### config.mk
export PLATFORM = ihp-sg13g2
export DESIGN_NAME = store_packer
export DESIGN_NICKNAME = d
export VERILOG_FILES = /design/src/rtl/store_packer.sv
export SDC_FILE = /design/constraint.sdc
export NUM_CORES = 1
export LEC_CHECK = 0
export BUFFER_PORTS_ARGS = -buffer_cell sg13g2_buf_1
export CAP_MARGIN = 20
export CORE_ASPECT_RATIO = 1.4
export CORE_MARGIN = 20
export CORE_UTILIZATION = 63
export DETAILED_ROUTE_END_ITERATION = 16
export PLACE_DENSITY = 0.95
export SETUP_SLACK_MARGIN = 0.5
export SLEW_MARGIN = 20
export SYNTH_ARGS = -nofsm -noshare
export SYNTH_HDL_FRONTEND = slang
export SYNTH_SLANG_ARGS = --single-unit
### constraint.sdc
create_clock -name clk -period 1.9 [get_ports clk]
set_input_delay 0.19 -clock clk [delete_from_list [all_inputs] [get_ports clk]]
set_output_delay 0.19 -clock clk [all_outputs]
set_load 0.03 [all_outputs]
### src/rtl/store_packer.sv
`default_nettype none
// store_packer: narrows sb/sh/sw stores to lane-replicated data plus byte enables,
// queues them in a small FIFO and drains the head to data memory over req/ack.
module store_packer #(
  parameter int DEPTH = 4,
  parameter int AW    = 32
) (
  input  logic          clk,
  input  logic          reset_n,
  input  logic          st_valid,
  input  logic [1:0]    st_type,
  input  logic [AW-1:0] st_addr,
  input  logic [31:0]   st_data,
  output logic          st_ready,
  output logic          align_err,
  output logic          mem_req,
  output logic [AW-1:0] mem_addr,
  output logic [31:0]   mem_wdata,
  output logic [3:0]    mem_be,
  input  logic          mem_ack,
  output logic          empty
);

  localparam int PW = $clog2(DEPTH);
  localparam logic [PW:0] CNT_ONE  = (PW+1)'(1);
  localparam logic [PW:0] CNT_LAST = (PW+1)'(DEPTH - 1);

  localparam logic [1:0] S_EMPTY   = 2'd0;
  localparam logic [1:0] S_PARTIAL = 2'd1;
  localparam logic [1:0] S_FULL    = 2'd2;

  localparam logic [1:0] T_SW = 2'b00;
  localparam logic [1:0] T_SH = 2'b01;
  localparam logic [1:0] T_SB = 2'b10;

  logic [1:0]    state_q, state_d;
  logic [PW:0]   count_q, count_d;
  logic [PW-1:0] wr_ptr_q, rd_ptr_q;
  logic          align_err_q;

  logic [31:0]   pk_wdata;
  logic [3:0]    pk_be;
  logic          pk_aligned;
  logic          push, pop;

  logic [AW-1:0] addr_mem_q  [DEPTH];
  logic [31:0]   wdata_mem_q [DEPTH];
  logic [3:0]    be_mem_q    [DEPTH];

  always_comb begin
    pk_wdata   = st_data;
    pk_be      = 4'b0000;
    pk_aligned = 1'b0;
    case (st_type)
      T_SW: begin
        pk_be      = 4'b1111;
        pk_aligned = (st_addr[1:0] == 2'b00);
      end
      T_SH: begin
        pk_wdata   = {2{st_data[15:0]}};
        pk_be      = st_addr[1] ? 4'b1100 : 4'b0011;
        pk_aligned = ~st_addr[0];
      end
      T_SB: begin
        pk_wdata   = {4{st_data[7:0]}};
        pk_be      = 4'b0001 << st_addr[1:0];
        pk_aligned = 1'b1;
      end
      default: pk_aligned = 1'b0;
    endcase
  end

  assign push    = st_valid & st_ready & pk_aligned;
  assign pop     = mem_req & mem_ack;
  assign count_d = count_q + (PW+1)'(push) - (PW+1)'(pop);

  always_ff @(posedge clk or negedge reset_n) begin
    if (!reset_n) begin
      state_q     <= S_EMPTY;
      count_q     <= '0;
      wr_ptr_q    <= '0;
      rd_ptr_q    <= '0;
      align_err_q <= 1'b0;
    end else begin
      state_q     <= state_d;
      count_q     <= count_d;
      align_err_q <= st_valid & st_ready & ~pk_aligned;
      if (push) wr_ptr_q <= wr_ptr_q + 1'b1;
      if (pop)  rd_ptr_q <= rd_ptr_q + 1'b1;
    end
  end

  // Entry storage needs no reset: nothing is visible unless the occupancy says so.
  always_ff @(posedge clk) begin
    if (push) begin
      addr_mem_q[wr_ptr_q]  <= {st_addr[AW-1:2], 2'b00};
      wdata_mem_q[wr_ptr_q] <= pk_wdata;
      be_mem_q[wr_ptr_q]    <= pk_be;
    end
  end

  always_comb begin
    state_d = state_q;
    case (state_q)
      S_EMPTY:   if (push) state_d = S_PARTIAL;
      S_PARTIAL: begin
        if (push && !pop && count_q == CNT_LAST)     state_d = S_FULL;
        else if (pop && !push && count_q == CNT_ONE) state_d = S_EMPTY;
      end
      S_FULL:    if (pop) state_d = S_PARTIAL;
      default:   state_d = S_EMPTY;
    endcase
  end

  always_comb begin
    st_ready  = (state_q != S_FULL);
    mem_req   = (state_q != S_EMPTY);
    empty     = (state_q == S_EMPTY);
    align_err = align_err_q;
    mem_addr  = mem_req ? addr_mem_q[rd_ptr_q]  : '0;
    mem_wdata = mem_req ? wdata_mem_q[rd_ptr_q] : '0;
    mem_be    = mem_req ? be_mem_q[rd_ptr_q]    : '0;
  end

endmodule
`default_nettype wire

### ihp-sg13g2_excerpts/config.mk
# From ihp-sg13g2/config.mk (excerpt)
# A value set with ?= is a default, which the design's own settings replace.
export DONT_USE_CELLS += \
sg13g2_lgcp_1 \
sg13g2_sighold \
sg13g2_slgcp_1 \
sg13g2_dfrbp_2
export IO_PLACER_V ?= Metal2
export IO_PLACER_H ?= Metal3
export CORE_MARGIN ?= 17.5
export PLACE_DENSITY ?= 0.65
export MIN_ROUTING_LAYER    ?= Metal2
export MAX_ROUTING_LAYER    ?= Metal5
### ihp-sg13g2_excerpts/tech.lef
# From ihp-sg13g2/lef/sg13g2_tech.lef (excerpt)
LAYER Metal1
  TYPE ROUTING ;
  DIRECTION HORIZONTAL ;
  PITCH 0.42 ;
  WIDTH 0.16 ;
END Metal1
LAYER Metal2
  TYPE ROUTING ;
  DIRECTION VERTICAL ;
  PITCH 0.48 ;
  WIDTH 0.20 ;
END Metal2
LAYER Metal3
  TYPE ROUTING ;
  DIRECTION HORIZONTAL ;
  PITCH 0.42 ;
  WIDTH 0.20 ;
END Metal3
LAYER Metal4
  TYPE ROUTING ;
  DIRECTION VERTICAL ;
  PITCH 0.48 ;
  WIDTH 0.20 ;
END Metal4
LAYER Metal5
  TYPE ROUTING ;
  DIRECTION HORIZONTAL ;
  PITCH 0.42 ;
  WIDTH 0.20 ;
END Metal5
# From ihp-sg13g2/lef/sg13g2_stdcell.lef (excerpt)
SITE CoreSite
  CLASS CORE ;
  SIZE 0.48 BY 3.78 ;
END CoreSite
### ihp-sg13g2_excerpts/setRC.tcl
# From ihp-sg13g2/setRC.tcl (excerpt)
# Resistance in kohm and capacitance in pF, per um of wire. Final timing uses extracted values instead.
set_layer_rc -layer Metal2 -resistance 2.53519E-03 -capacitance 1.69121E-04
set_layer_rc -layer Metal3 -resistance 1.54329E-03 -capacitance 1.82832E-04
set_layer_rc -layer Metal4 -resistance 6.31424E-04 -capacitance 1.66454E-04
set_layer_rc -layer Metal5 -resistance 6.84051E-04 -capacitance 8.57431E-05
set_wire_rc -signal -resistance 2.07259E-03 -capacitance 1.73072E-04
set_wire_rc -clock -resistance 2.48603E-03 -capacitance 1.44812E-04
### ihp-sg13g2_excerpts/cells.lib
/* Excerpt of the cell library that the flow read, with its values unchanged. It holds, for a
   selection of cell families, the type with the most instances after synthesis (run 1). It also
   covers part of the worst setup path after layout (run 1). Some of that path's arcs have their
   delay table, in full. Further tables are examples, with their first few index points only. Other
   cells, attributes and tables are omitted. */
/* ihp-sg13g2/lib/sg13g2_stdcell_typ_1p20V_25C.lib */
library (sg13g2_stdcell_typ_1p20V_25C) {
  delay_model : table_lookup;
  capacitive_load_unit (1,pf);
  leakage_power_unit : "1pW";
  time_unit : "1ns";
  voltage_unit : "1V";
  input_threshold_pct_fall : 50;
  input_threshold_pct_rise : 50;
  nom_temperature : 25;
  nom_voltage : 1.2;
  output_threshold_pct_fall : 50;
  output_threshold_pct_rise : 50;
  slew_lower_threshold_pct_fall : 20;
  slew_lower_threshold_pct_rise : 20;
  slew_upper_threshold_pct_fall : 80;
  slew_upper_threshold_pct_rise : 80;
  operating_conditions (sg13g2_stdcell_typ_1p20V_25C) {
    process : 1;
    temperature : 25;
    voltage : 1.2;
  }
  lu_table_template (TIMING_DELAY_7x7ds1) {
    variable_1 : input_net_transition;
    variable_2 : total_output_net_capacitance;
  }
  power_lut_template (passive_POWER_7x1ds1) {
    variable_1 : input_transition_time;
  }
  cell (sg13g2_a21oi_1) {
    area : 9.072;
    cell_leakage_power : 114.477;
    pin (Y) {
      direction : "output";
      function : "!((A1*A2)+B1)";
    }
    pin (A1) {
      direction : "input";
      capacitance : 0.00301392;
      rise_capacitance : 0.00298592;
      fall_capacitance : 0.00304192;
    }
    pin (A2) {
      direction : "input";
      capacitance : 0.00304949;
      rise_capacitance : 0.00309582;
      fall_capacitance : 0.00300316;
    }
    pin (B1) {
      direction : "input";
      capacitance : 0.00287829;
      rise_capacitance : 0.0029488;
      fall_capacitance : 0.00280779;
    }
  }
  cell (sg13g2_and2_1) {
    area : 9.072;
    cell_leakage_power : 137.61;
    pin (X) {
      direction : "output";
      function : "(A*B)";
    }
    pin (A) {
      direction : "input";
      capacitance : 0.00254256;
      rise_capacitance : 0.00254437;
      fall_capacitance : 0.00254074;
    }
    pin (B) {
      direction : "input";
      capacitance : 0.00253612;
      rise_capacitance : 0.0025895;
      fall_capacitance : 0.00248274;
    }
  }
  cell (sg13g2_and2_2) {
    area : 10.8864;
    pin (X) {
      direction : "output";
      function : "(A*B)";
      timing () {
        related_pin : "B";
        timing_sense : positive_unate;
        timing_type : combinational;
        cell_fall (TIMING_DELAY_7x7ds1) {
          index_1 ("0.0186, 0.0966, 0.174, 0.3294, 0.6408, 1.263, 2.5074");
          index_2 ("0.001, 0.0468, 0.078, 0.1296, 0.216, 0.36, 0.6");
          values ( \
            "0.074497, 0.139171, 0.174708, 0.232381, 0.328443, 0.488032, 0.753832", \
            "0.114146, 0.179688, 0.215261, 0.273043, 0.369015, 0.528655, 0.794549", \
            "0.142229, 0.209803, 0.245501, 0.303353, 0.399345, 0.559058, 0.824932", \
            "0.18397, 0.255724, 0.29167, 0.349391, 0.445371, 0.605014, 0.870596", \
            "0.242549, 0.323511, 0.359714, 0.41697, 0.512888, 0.672195, 0.937362", \
            "0.315957, 0.410957, 0.44954, 0.508176, 0.602222, 0.761617, 1.02617", \
            "0.411332, 0.526276, 0.568827, 0.629233, 0.725502, 0.883789, 1.14748" \
          );
        }
      }
    }
    pin (A) {
      direction : "input";
      capacitance : 0.00253864;
      rise_capacitance : 0.00254264;
      fall_capacitance : 0.00253463;
    }
    pin (B) {
      direction : "input";
      capacitance : 0.00255322;
      rise_capacitance : 0.00261141;
      fall_capacitance : 0.00249503;
    }
  }
  cell (sg13g2_buf_1) {
    area : 7.2576;
    pin (X) {
      direction : "output";
      function : "A";
      timing () {
        related_pin : "A";
        timing_sense : positive_unate;
        timing_type : combinational;
        cell_rise (TIMING_DELAY_7x7ds1) {
          index_1 ("0.0186, 0.0966, 0.174, 0.3294, 0.6408, 1.263, 2.5074");
          index_2 ("0.001, 0.0234, 0.039, 0.0648, 0.108, 0.18, 0.3");
          values ( \
            "0.0497009, 0.115315, 0.158891, 0.230819, 0.350969, 0.551218, 0.884669", \
            "0.0829743, 0.149228, 0.192875, 0.26469, 0.385024, 0.585176, 0.91895", \
            "0.103788, 0.170779, 0.214343, 0.286279, 0.406452, 0.606907, 0.940268", \
            "0.132908, 0.202704, 0.246186, 0.317797, 0.437829, 0.63809, 0.971759", \
            "0.172056, 0.249008, 0.292117, 0.363637, 0.483223, 0.683356, 1.01661", \
            "0.224761, 0.315172, 0.358203, 0.429152, 0.5489, 0.747993, 1.08054", \
            "0.295565, 0.406667, 0.45348, 0.525325, 0.64542, 0.845755, 1.1786" \
          );
        }
      }
    }
    pin (A) {
      direction : "input";
      capacitance : 0.00226339;
      rise_capacitance : 0.00229273;
      fall_capacitance : 0.00223405;
    }
  }
  cell (sg13g2_dfrbpq_1) {
    area : 48.9888;
    cell_leakage_power : 510.516;
    pin (Q) {
      direction : "output";
      function : "IQ";
    }
    pin (CLK) {
      direction : "input";
      capacitance : 0.00276968;
      rise_capacitance : 0.00296935;
      fall_capacitance : 0.00253673;
      internal_power () {
        rise_power (passive_POWER_7x1ds1) {
          index_1 ("0.0186, 0.0966");
          values ( \
            "0.0110468, 0.0106605" \
          );
        }
      }
    }
    pin (D) {
      direction : "input";
      capacitance : 0.00141962;
      rise_capacitance : 0.00140953;
      fall_capacitance : 0.00142972;
    }
    pin (RESET_B) {
      direction : "input";
      capacitance : 0.00508666;
      rise_capacitance : 0.00509659;
      fall_capacitance : 0.00507838;
    }
    ff (IQ,IQN) {
      clear : "RESET_B'";
      clocked_on : "CLK";
      next_state : "D";
    }
  }
  cell (sg13g2_dfrbpq_2) {
    area : 50.8032;
    pin (Q) {
      direction : "output";
      function : "IQ";
      timing () {
        related_pin : "CLK";
        timing_sense : non_unate;
        timing_type : rising_edge;
        cell_rise (TIMING_DELAY_7x7ds1) {
          index_1 ("0.0186, 0.0966, 0.174, 0.3294, 0.6408, 1.263, 2.5074");
          index_2 ("0.001, 0.0468, 0.078, 0.1296, 0.216, 0.36, 0.6");
          values ( \
            "0.167479, 0.239245, 0.282804, 0.354412, 0.474129, 0.673521, 1.006", \
            "0.205028, 0.276785, 0.320311, 0.392013, 0.511729, 0.711206, 1.04357", \
            "0.230715, 0.302456, 0.345941, 0.417511, 0.537241, 0.736556, 1.0695", \
            "0.269105, 0.340814, 0.384362, 0.455974, 0.575667, 0.774967, 1.10725", \
            "0.3243, 0.396061, 0.439583, 0.511148, 0.630938, 0.830225, 1.16242", \
            "0.400433, 0.47233, 0.515871, 0.587529, 0.707205, 0.906748, 1.23883", \
            "0.502744, 0.575123, 0.618683, 0.690349, 0.810033, 1.00941, 1.34157" \
          );
        }
      }
    }
    pin (CLK) {
      direction : "input";
      capacitance : 0.00277906;
      rise_capacitance : 0.00297907;
      fall_capacitance : 0.00254571;
    }
    pin (D) {
      direction : "input";
      capacitance : 0.00142328;
      rise_capacitance : 0.00141333;
      fall_capacitance : 0.00143324;
    }
    pin (RESET_B) {
      direction : "input";
      capacitance : 0.00513072;
      rise_capacitance : 0.00514108;
      fall_capacitance : 0.00512209;
    }
    ff (IQ,IQN) {
      clear : "RESET_B'";
      clocked_on : "CLK";
      next_state : "D";
    }
  }
  cell (sg13g2_mux2_1) {
    area : 18.144;
    cell_leakage_power : 246.339;
    pin (X) {
      direction : "output";
      function : "(!S*A0)+(S*A1)";
    }
    pin (A0) {
      direction : "input";
      capacitance : 0.00278055;
      rise_capacitance : 0.00282301;
      fall_capacitance : 0.00273808;
    }
    pin (A1) {
      direction : "input";
      capacitance : 0.00288461;
      rise_capacitance : 0.0029269;
      fall_capacitance : 0.00284232;
    }
    pin (S) {
      direction : "input";
      capacitance : 0.00505031;
      rise_capacitance : 0.00509659;
      fall_capacitance : 0.00500403;
    }
  }
  cell (sg13g2_nor2_2) {
    area : 10.8864;
    cell_leakage_power : 165.861;
    pin (Y) {
      direction : "output";
      function : "!(A+B)";
    }
    pin (A) {
      direction : "input";
      capacitance : 0.00580332;
      rise_capacitance : 0.0057576;
      fall_capacitance : 0.00584904;
    }
    pin (B) {
      direction : "input";
      capacitance : 0.00560432;
      rise_capacitance : 0.00575112;
      fall_capacitance : 0.00545751;
    }
  }
}
[The excerpt's cells in the synthesized netlist (run 1)]
Cells by type
  dfrbpq_1: number 274, area 13422.9 um^2
  mux2_1: number 192, area 3483.6 um^2
  a21oi_1: number 108, area 979.8 um^2
  and2_1: number 75, area 680.4 um^2
  nor2_2: number 68, area 740.3 um^2
  buf_1: number 31, area 225.0 um^2
  other types (26): number 218, area 4828.0 um^2
  all cells: number 966, area 24360.1 um^2

[Worst setup path after layout (run 1), arc by arc]
Extracted parasitics: loads include the wires, and delays are computed at the effective capacitance, not at the whole load.
Launch
  kind: register to output
  launch clock arrival: 0.3033 ns
Arc by arc
  dfrbpq_2: timing arc CLK -> Q, edge in and out rise -> rise, wire delay to the input 0.0000 ns, input transition 0.0246 ns, load 0.0553 pF, cell delay 0.2534 ns, output arrival 0.5567 ns
  buf_16: timing arc A -> X, edge in and out rise -> rise, wire delay to the input 0.0010 ns, input transition 0.1190 ns, load 0.1522 pF, cell delay 0.1299 ns, output arrival 0.6876 ns
  buf_1: timing arc A -> X, edge in and out rise -> rise, wire delay to the input 0.0015 ns, input transition 0.0533 ns, load 0.0116 pF, cell delay 0.0956 ns, output arrival 0.7846 ns
  buf_8: timing arc A -> X, edge in and out rise -> rise, wire delay to the input 0.0002 ns, input transition 0.0561 ns, load 0.0142 pF, cell delay 0.0792 ns, output arrival 0.8640 ns
  mux4_1: timing arc S0 -> X, edge in and out rise -> fall, wire delay to the input 0.0002 ns, input transition 0.0223 ns, load 0.0041 pF, cell delay 0.2080 ns, output arrival 1.0723 ns
  and2_2: timing arc B -> X, edge in and out fall -> fall, wire delay to the input 0.0000 ns, input transition 0.0411 ns, load 0.0159 pF, cell delay 0.1070 ns, output arrival 1.1793 ns
  buf_8: timing arc A -> X, edge in and out fall -> fall, wire delay to the input 0.0004 ns, input transition 0.0391 ns, load 0.0342 pF, cell delay 0.0844 ns, output arrival 1.2641 ns
End of the path
  arrival time: 1.2646 ns
  required time: 1.7100 ns
  setup slack: 0.4454 ns

==> results.json, run 1 <==
{
  "rsz0062_at_grt": "yes",
  "synth_top_flop_cell": "dfrbpq_1",
  "cts_root_buffer": "buf_8",
  "core_um2": 37560,
  "numPortBuffers": 139,
  "yosysTopAreaCellShare": 0.5510,
  "drv_cap": 0,
  "num_antenna_cells": 0,
  "worstPathArrival_ps": 1260,
  "cts_sinks": 274,
  "path_class": "reg -> out",
  "antenna_found_initial": 0,
  "worstHoldPathType": "in -> reg",
  "cts_inserted_buffers": 44,
  "p_per_area_nw_per_um2": 923.6,
  "yosysTopAreaCell": "dfrbpq_1",
  "drive_gt1_frac": 0.2016,
  "synth_commonest_cells": "dfrbpq_1 (274), mux2_1 (192), a21oi_1 (108), and2_1 (75), nor2_2 (68)",
  "tightestPinTransition_ps": 355.8,
  "worst-path-max-fanout": 8,
  "syn_to_final_growth_pct": 24.68,
  "finalCritPeriodShare": 0.7656,
  "leakage_nw": 759.8,
  "path_cells": "buf_16 -> buf_1 -> buf_8 -> mux4_1 -> and2_2 -> buf_8",
  "grt_max_degree": 9,
  "fmax_ghz": 0.6875,
  "syn_inst": 966,
  "place_congestion": 0.5453,
  "clockBufferDepth": 3,
  "clkSlewWorstSetupHoldPaths_ps": 30,
  "total_power_w": 0.02805,
  "rows": 60,
  "routed_via_density": 6.496,
  "cts_tree": "built",
  "cp_common_cell": "buf_8",
  "grt_pass1_vias": 9523,
  "outcome": "finished, final reports clean",
  "syn_area_um2": 24360,
  "slew_viol_final": 0,
  "synth.distinct_cells": 32,
  "n_tap_cell": 0,
  "final_hold_viol_count": 0,
  "h-tree-depth": 3,
  "syn-mean-instance-area_um2": 25.22,
  "whs_ps": 79.08,
  "finalSetupTns_ps": 0,
  "vdd_drop_max_mv": 11.11,
  "synth-seq-area-share": 0.5510,
  "die_area_um2": 56220,
  "end_kind": "output pin",
  "io_pins": 142,
  "start_kind": "flop",
  "critPathSlowestCell": "dfrbpq_2",
  "finalClockSkew_ps": 7.906,
  "yosysMostFrequentCell": "dfrbpq_1",
  "ys_warn_count": 1,
  "max_slew_margin": 0.8581,
  "die_height_um": 272.7,
  "hpwlAfterDp_um": 34450,
  "fanout_violations": 0,
  "finalSetupViolations": 0,
  "n_fill_cell": 1133,
  "drt_iter0_markers": 709,
  "grt_use_total": 0.1202,
  "first_pass_iters": 5,
  "worstSkewPairLatency_ps": 310,
  "drc": 0,
  "fin_crit_ps": 1455,
  "worstPathRequired_ps": 1710,
  "wl_um": 53220,
  "ant_nets": 0,
  "die_x_um": 206.2,
  "synth-seq-cells": 274,
  "grt_pass1_wl_um": 75490,
  "initial_core_util": 0.6486,
  "timing.critical_path.slowest_cell_delay_ps": 250,
  "grt_overflow": 0,
  "nNetsFinal": 1544,
  "num_vias": 9601,
  "wl_per_cell_um": 36.01,
  "synth_area_leaders": "dfrbpq_1 (55%), mux2_1 (14%), mux4_1 (10%)"
}
-- worst max-delay path, delay by kind of cell (launching register included) --
family,cells,cell delay (ps)
buffers and inverters,4,390
DFF,1,250
muxes,1,210
and+or+nand+nor,1,110
-- logic make-up after synthesis --
logic type / count (synthesis) / share of synthesized area
muxes: 258 / 0.2462
AOI/OAI and AO/OA: 126 / 0.04774
DFF: 274 / 0.5510
other: 2 / 0.0005959
and+or+nand+nor: 204 / 0.08163
buffers and inverters: 93 / 0.06741
xor gates and xnor gates: 9 / 0.005363
-- metal layers --
layer   share of wire  track usage  up-vias  wire length, um
Metal1              -            -     4480                -
Metal2           0.58       0.3496     4665            30870
Metal3           0.36       0.1510      452            19020
Metal4          0.062     0.003989        4             3309
Metal5        0.00038            0        -               20
-- layout make-up --
class	instances	area [um^2]	area share
clock buffer	50	2072	0.06822
multi-input combinational	597	9302	0.3063
inverter	7	43.55	0.001434
timing repair buffer	284	3593	0.1183
tie	266	1931	0.06356
sequential	274	13430	0.4422
-- final timing paths --
path	from	endpoint	slack [ps]	cells past startpoint
worst max-delay path	rd_ptr_q[0]	mem_addr[4]	450	6
worst min-delay path	st_valid	align_err	80	2
worst max register to register	state_q[0]	be_mem_q[3][1]	450	10
worst min register to register	wdata_mem_q[1][21]	wdata_mem_q[1][21]	300	2
max in group asynchronous	reset_n	rd_ptr_q[0]	1500	2
min in group asynchronous	reset_n	wr_ptr_q[1]	170	1
-- power breakdown --
part | total (W) | internal [W] | switching, W
Clock | 0.00522 | 0.00347 | 0.00175
Combinational | 0.00986 | 0.00558 | 0.00427
Sequential | 0.0130 | 0.0117 | 0.00130
-- stage by stage --
| stage | utilization | instance area (um^2) | setup slack (ps) | cells |
|---|---|---|---|---|
| floorplan | - | 26280 | 685.3 | 1230 |
| global placement | 0.7106 | 26690 | 343.4 | 1399 |
| detailed placement | 0.7106 | 26690 | 280.6 | 1399 |
| CTS | 0.7960 | 29900 | 411.6 | 1460 |
| global route | 0.8086 | 30370 | 365.0 | 1478 |
| finish | 0.8086 | 30370 | 445.4 | 1478 |
-- layout by cell type (no fill, tap or decap), types with 7 or more instances in the layout --
master and count:
buf_1 126, o21ai_1 13, mux2_1 192, a21oi_1 108
buf_16 54, and2_1 68, dfrbpq_1 270, xnor2_1 8
nor2_2 69, and2_2 7, buf_8 36, nand2b_1 11
buf_4 70, nor2b_1 8, nor2_1 26, buf_2 48
mux4_1 66, tiehi 264
-- registers in the layout, indices dropped and copies added, names as in the netlist --
signal and flops:
rd_ptr_q 2, count_q 3, state_q 2, addr_mem_q 120, align_err 1, wdata_mem_q 128, wr_ptr_q 2, be_mem_q 16
-- timing repair --
action | CTS | global route
setup buffers | 11 | 18
hold buffers | 0 | 0
gates resized for setup | 214 | 50
pin swaps | 9 | 10
endpoints found under the setup margin | 178 | 232
No activity file was read; power rests on OpenSTA's default activity.
==> run 2, diff against run 1 <==
--- a/config.mk
+++ b/config.mk
@@ -5,13 +5,14 @@
 export SDC_FILE = /design/constraint.sdc
 export NUM_CORES = 1
 export LEC_CHECK = 0
+export ABC_AREA = 1
 export BUFFER_PORTS_ARGS = -buffer_cell sg13g2_buf_1
 export CAP_MARGIN = 20
 export CORE_ASPECT_RATIO = 1.4
 export CORE_MARGIN = 20
-export CORE_UTILIZATION = 63
+export CORE_UTILIZATION = 53
 export DETAILED_ROUTE_END_ITERATION = 16
-export PLACE_DENSITY = 0.95
+export PLACE_DENSITY = 0.89
 export SETUP_SLACK_MARGIN = 0.5
 export SLEW_MARGIN = 20
 export SYNTH_ARGS = -nofsm -noshare
==> constraint.sdc (replaced) <==
create_clock -name clk -period 1.3 [get_ports clk]
set_input_delay 0.13 -clock clk [delete_from_list [all_inputs] [get_ports clk]]
set_output_delay 0.13 -clock clk [all_outputs]
set_load 0.03 [all_outputs]
==> run 2 against run 1 <==
  * The flow now finishes with violations (setup timing)
  * Via count increased by 52%
  * Worst hold slack got worse by 53 ps
  * Die area increased by 18%
  * Total power increased by 68%
  * Critical path type unchanged
  * Critical endpoint is now mem_addr[20]
==> results.json, run 2 <==
{
  "pwr-share-seq": 0.398,
  "yosysMostFrequentCell": "dfrbpq_1",
  "nNetsFinal": 2216,
  "wl_per_cell_um": 36.94,
  "largest_register_ff_count": 128,
  "grt_pass1_vias": 12555,
  "synth_area_leaders": "dfrbpq_1 (54%), o21ai_1 (9.1%), a21oi_1 (7.5%)",
  "rr_worst_depth": 12,
  "synth.distinct_cells": 29,
  "setup_slack_ps": -173.6,
  "mostFrequentLayoutCell": "dfrbpq_1",
  "yosysTopAreaCell": "dfrbpq_1",
  "drv_cap": 0,
  "initial_core_util": 0.5378,
  "ys_warn_count": 1,
  "path_cells": "buf_2 -> buf_8 -> buf_2 -> nand2b_1 -> nand3_1 -> a21oi_2 -> buf_8",
  "fanout_violations": 0,
  "worst-path-max-fanout": 8,
  "syn_area_um2": 24910,
  "grt_use_total": 0.1271,
  "p_per_area_nw_per_um2": 1240,
  "clkSlewWorstSetupHoldPaths_ps": 30,
  "synth-seq-area-share": 0.5389,
  "comb_power_share": 0.436,
  "slew_viol_final": 0,
  "p_int_w": 0.03197,
  "drt_iter0_markers": 1848,
  "worstPathRequired_ps": 1170,
  "n_fill_cell": 1294,
  "grt_overflow": 0,
  "violations": "setup timing",
  "tightestPinTransition_ps": 424.5,
  "cts_sinks": 274,
  "io_pins": 142,
  "switchingPower_w": 0.01509,
  "end_kind": "output pin",
  "die_area_um2": 66190,
  "outcome": "finished, violations left",
  "first_pass_iters": 5,
  "yosysTopAreaCellShare": 0.5389,
  "rsz0062_at_grt": "yes",
  "final_hold_viol_count": 0,
  "drc": 0,
  "vdd_drop_max_mv": 18.57,
  "syn-mean-instance-area_um2": 16.74,
  "h-tree-depth": 3,
  "num_vias": 14555,
  "total_power_w": 0.04706,
  "top_regs": "wdata_mem_q x128, addr_mem_q x120, be_mem_q x16",
  "core_um2": 46320,
  "clockBufferDepth": 3,
  "cts_inserted_buffers": 44,
  "grt_max_degree": 9,
  "rows": 67,
  "synth_top_flop_cell": "dfrbpq_1",
  "antenna_found_initial": 0,
  "place_congestion": 0.5507,
  "leakage_nw": 1034,
  "path_class": "reg -> out",
  "fin_crit_ps": 1474,
  "r2r-start": "state_q[0]",
  "cts_tree": "built",
  "multi_input_area_um2": 10210,
  "critPathSlowestCell": "dfrbpq_2",
  "finalSetupViolations": 72,
  "worstPathArrival_ps": 1340,
  "cts_root_buffer": "buf_8",
  "max_slew_margin": 0.8307,
  "numPortBuffers": 139,
  "n_tap_cell": 0,
  "synth_commonest_cells": "dfrbpq_1 (274), o21ai_1 (251), a21oi_1 (206), inv_1 (153), nand2_1 (147)",
  "syn_inst": 1488,
  "layout_common_cells": "dfrbpq_1 (270), tiehi (264), o21ai_1 (251)",
  "top_register": "wdata_mem_q",
  "routed_via_density": 6.770,
  "r2r_end": "addr_mem_q[3][22]",
  "start_kind": "flop",
  "hpwlAfterDp_um": 40760,
  "swShare": 0.3206,
  "num_antenna_cells": 0,
  "syn_to_final_growth_pct": 52.32,
  "r2r_slack_ps": -30,
  "power_frac_clock": 0.166,
  "worstSkewPairLatency_ps": 310,
  "ant_nets": 0,
  "die_x_um": 223.2,
  "synth-seq-cells": 274,
  "wl_um": 79410,
  "timing.critical_path.slowest_cell_delay_ps": 240,
  "layout.area.seq_um2": 13430,
  "die_height_um": 296.5,
  "fmax_ghz": 0.6786,
  "finalCritPeriodShare": 1.134,
  "drive_gt1_frac": 0.3163,
  "finalSetupTns_ps": -6057,
  "grt_pass1_wl_um": 97140,
  "finalClockSkew_ps": 11.88,
  "worstHoldPathType": "in -> async"
}
[run 2: worst max-delay path, delay by kind of cell, from the launching register on]
family	cells	cell delay [ps]
and+or+nand+nor	2	210
DFF	1	240
buffers and inverters	4	420
AOI/OAI and AO/OA	1	150
[run 2: per-layer routing]
metal	global-route usage	wire length (um)	vias up
Metal5	0	55	-
Metal4	0.01671	11440	12
Metal2	0.3600	41360	7000
Metal3	0.1577	26550	1328
Metal1	-	-	6215
[run 2: area by class of cell]
cell class | instances | area share
timing repair buffer | 459 | 0.2472
multi-input combinational | 944 | 0.2690
sequential | 274 | 0.3540
inverter | 157 | 0.02429
tie | 266 | 0.05088
clock buffer | 50 | 0.05461
[run 2: what timing repair did]
action,CTS,global route
resized for setup,470,279
pin swaps,52,70
setup buffers,28,55
hold buffers,29,0
endpoints found under the setup margin,340,343
hold endpoints to repair,29,0
[run 2: worst max-delay path by stage]
stage	start	to	slack, ps	cells past startpoint
after global placement	st_type[0]	wdata_mem_q[2][22]	-6	12
final	rd_ptr_q[0]	mem_addr[20]	-170	7
after CTS	rd_ptr_q[0]	mem_addr[13]	-110	8
after floorplan	state_q[0]	wdata_mem_q[1][15]	250	11
after detailed placement	st_type[0]	addr_mem_q[0][17]	-90	12
after global routing	rd_ptr_q[0]	mem_addr[16]	-260	7
[run 2: cell families after synthesis]
| logic type | count (synthesis) | synth area share |
|---|---|---|
| compound gates | 497 | 0.1886 |
| xor+xnor | 7 | 0.004079 |
| buf+inv | 268 | 0.1014 |
| flops | 274 | 0.5389 |
| mux | 56 | 0.04079 |
| other cells | 2 | 0.0005827 |
| simple gates | 384 | 0.1257 |
[run 2: power by group through the flow]
stage / clock [W] / sequential (W) / combinational, W
after floorplan: 0 / 0.0178 / 0.0100
after global placement: 0 / 0.0181 / 0.0121
after detailed placement: 0 / 0.0183 / 0.0126
after CTS: 0.00765 / 0.0183 / 0.0172
after global routing: 0.00808 / 0.0189 / 0.0215
final: 0.00782 / 0.0187 / 0.0205
[run 2: metrics by stage]
stage | instances | hold slack, ps | setup slack (ps) | area [um^2] | utilization
3_5_place_dp | 1988 | 280.0 | -93.30 | 29070 | 0.6276
2_1_floorplan | 1752 | 222.7 | 246.5 | 28460 | -
3_3_place_gp | 1987 | 274.0 | -5.604 | 29060 | 0.6275
5_1_grt | 2150 | 8.386 | -261.6 | 37940 | 0.8192
4_1_cts | 2095 | 6.137 | -110.0 | 35140 | 0.7588
6_report | 2150 | 25.69 | -173.6 | 37940 | 0.8192
==> run 3, diff against run 2 <==
--- a/config.mk
+++ b/config.mk
@@ -14,6 +14,7 @@
 export DETAILED_ROUTE_END_ITERATION = 16
 export PLACE_DENSITY = 0.89
 export SETUP_SLACK_MARGIN = 0.5
+export SKIP_CTS_REPAIR_TIMING = 1
 export SLEW_MARGIN = 20
 export SYNTH_ARGS = -nofsm -noshare
 export SYNTH_HDL_FRONTEND = slang
==> run 3 against run 2 <==
  * The flow still finishes with violations (setup timing)
  * Critical path depth did not move
  * Critical endpoint is now mem_wdata[8]
  * Setup slack improved by 11 ps
  * First-iteration DRC count fell by 24%
  * Clock skew rose by 7.2 ps
  * Critical path type unchanged
  * Largest cell class unchanged
==> results.json, run 3 (same netlist as run 2, synthesis figures left out) <==
{
  "outcome": "finished, violations left",
  "violations": "setup timing",
  "multi_input_area_um2": 10010,
  "numPortBuffers": 139,
  "slew_viol_final": 0,
  "routed_via_density": 6.481,
  "die_height_um": 296.5,
  "clockBufferDepth": 3,
  "fanout_violations": 0,
  "num_vias": 13740,
  "antenna_found_initial": 0,
  "num_antenna_cells": 0,
  "wl_um": 70180,
  "n_fill_cell": 1441,
  "drive_gt1_frac": 0.2840,
  "grt_pass1_vias": 11445,
  "place_congestion": 0.5507,
  "fmax_ghz": 0.6838,
  "tightestPinTransition_ps": 357.6,
  "cts_tree": "built",
  "finalSetupViolations": 75,
  "io_pins": 142,
  "finalInstanceArea_um2": 36520,
  "h-tree-depth": 3,
  "cp-endpoint": "mem_wdata[8]",
  "drv_cap": 0,
  "clkSlewWorstSetupHoldPaths_ps": 30,
  "p_per_area_nw_per_um2": 1251,
  "hpwlAfterDp_um": 40760,
  "path_class": "reg -> out",
  "first_pass_iters": 5,
  "dpl_cell_area_um2": 29070,
  "setup_slack_ps": -162.5,
  "wl_per_cell_um": 33.11,
  "worstHoldPathType": "in -> async",
  "grt_pass1_wl_um": 80230,
  "final_hold_viol_count": 0,
  "worst-path-max-fanout": 8,
  "fin_crit_ps": 1462,
  "grt_overflow": 0,
  "cts_sinks": 274,
  "wl_metal3_um": 24230,
  "whs_ps": 25.47,
  "finalClockSkew_ps": 19.12,
  "top_register": "wdata_mem_q",
  "max_slew_margin": 0.8574,
  "total_power_w": 0.04567,
  "leakage_nw": 1075,
  "pre_cts_slack_ps": -93.30,
  "grt_use_total": 0.1024,
  "core_um2": 46320,
  "cts_root_buffer": "buf_8",
  "end_kind": "output pin",
  "initial_core_util": 0.5378,
  "die_x_um": 223.2,
  "n_tap_cell": 0,
  "syn_to_final_growth_pct": 46.60,
  "largest_register_ff_count": 128,
  "vdd_drop_max_mv": 17.21,
  "metal2Wirelength_um": 37860,
  "rr_worst_depth": 12,
  "dr_wl_metal4_um": 8072,
  "worstPathArrival_ps": 1330,
  "finalSetupTns_ps": -3890,
  "layout_common_cells": "dfrbpq_1 (270), tiehi (264), o21ai_1 (251)",
  "finalCritPeriodShare": 1.125,
  "startpoint": "rd_ptr_q[0]",
  "r2r_end": "addr_mem_q[3][18]",
  "drc": 0,
  "nNetsFinal": 2186,
  "grt_max_degree": 9,
  "r2r-start": "state_q[0]",
  "cts_inserted_buffers": 44,
  "rows": 67,
  "top_regs": "wdata_mem_q x128, addr_mem_q x120, be_mem_q x16",
  "drt_iter0_markers": 1403,
  "die_area_um2": 66190,
  "mostFrequentLayoutCell": "dfrbpq_1",
  "r2r_slack_ps": -40,
  "start_kind": "flop",
  "ant_nets": 0,
  "rsz0062_at_grt": "yes",
  "worstPathRequired_ps": 1170,
  "worstSkewPairLatency_ps": 320,
  "layout.area.seq_um2": 13430
}
[run 3: cell count changes in the layout (fill, tap and decap cells not counted), moves of 12 or more]
cell | previous run | this run
nand2_2 | 110 | 75
nor2_2 | 67 | 49
buf_16 | 136 | 114
nand2_1 | 63 | 98
nor2_1 | 16 | 34
buf_8 | 125 | 113
[run 3: stage by stage]
step / util / instances
CTS: 0.6724 / 2038
global placement: 0.6275 / 1987
finish: 0.7885 / 2120
floorplan: - / 1752
detailed placement: 0.6276 / 1988
global route: 0.7885 / 2120
[run 3: how the worst min path moves through the flow]
stage | end | depth (start not counted) | start
after global routing | state_q[1] | 1 | reset_n
after detailed placement | addr_mem_q[0][1] | 2 | addr_mem_q[0][1]
after CTS | addr_mem_q[2][3] | 3 | st_addr[5]
after floorplan | addr_mem_q[2][10] | 2 | st_addr[12]
after global placement | addr_mem_q[0][8] | 2 | addr_mem_q[0][8]
final | state_q[1] | 1 | reset_n
[run 3: report_power, final]
group | internal [W] | total (W) | switching (W)
clock network | 0.00507 | 0.00780 | 0.00273
registers | 0.0170 | 0.0186 | 0.00154
logic | 0.00932 | 0.0193 | 0.00998
[run 3: cell type report]
| type | count | share of cell area |
|---|---|---|
| clock buffers | 50 | 0.05674 |
| inverters | 157 | 0.02519 |
| multi-input cells | 944 | 0.2741 |
| flip-flops and latches | 274 | 0.3678 |
| tie cells | 266 | 0.05286 |
| repair buffers | 429 | 0.2233 |
[run 3: critical path: stages (launching register included)]
cell and delay, ps:
dfrbpq_2 250, inv_8 70, buf_16 90, buf_8 80
buf_2 80, o21ai_1 170, a21oi_2 150, buf_8 120
[run 3: per-layer routing]
metal / vias to the layer above / share of wire / global-route usage
Metal2: 6527 / 0.54 / 0.2782
Metal1: 6145 / - / -
Metal5: - / 0.00026 / 0
Metal4: 6 / 0.12 / 0.005679
Metal3: 1062 / 0.35 / 0.1422
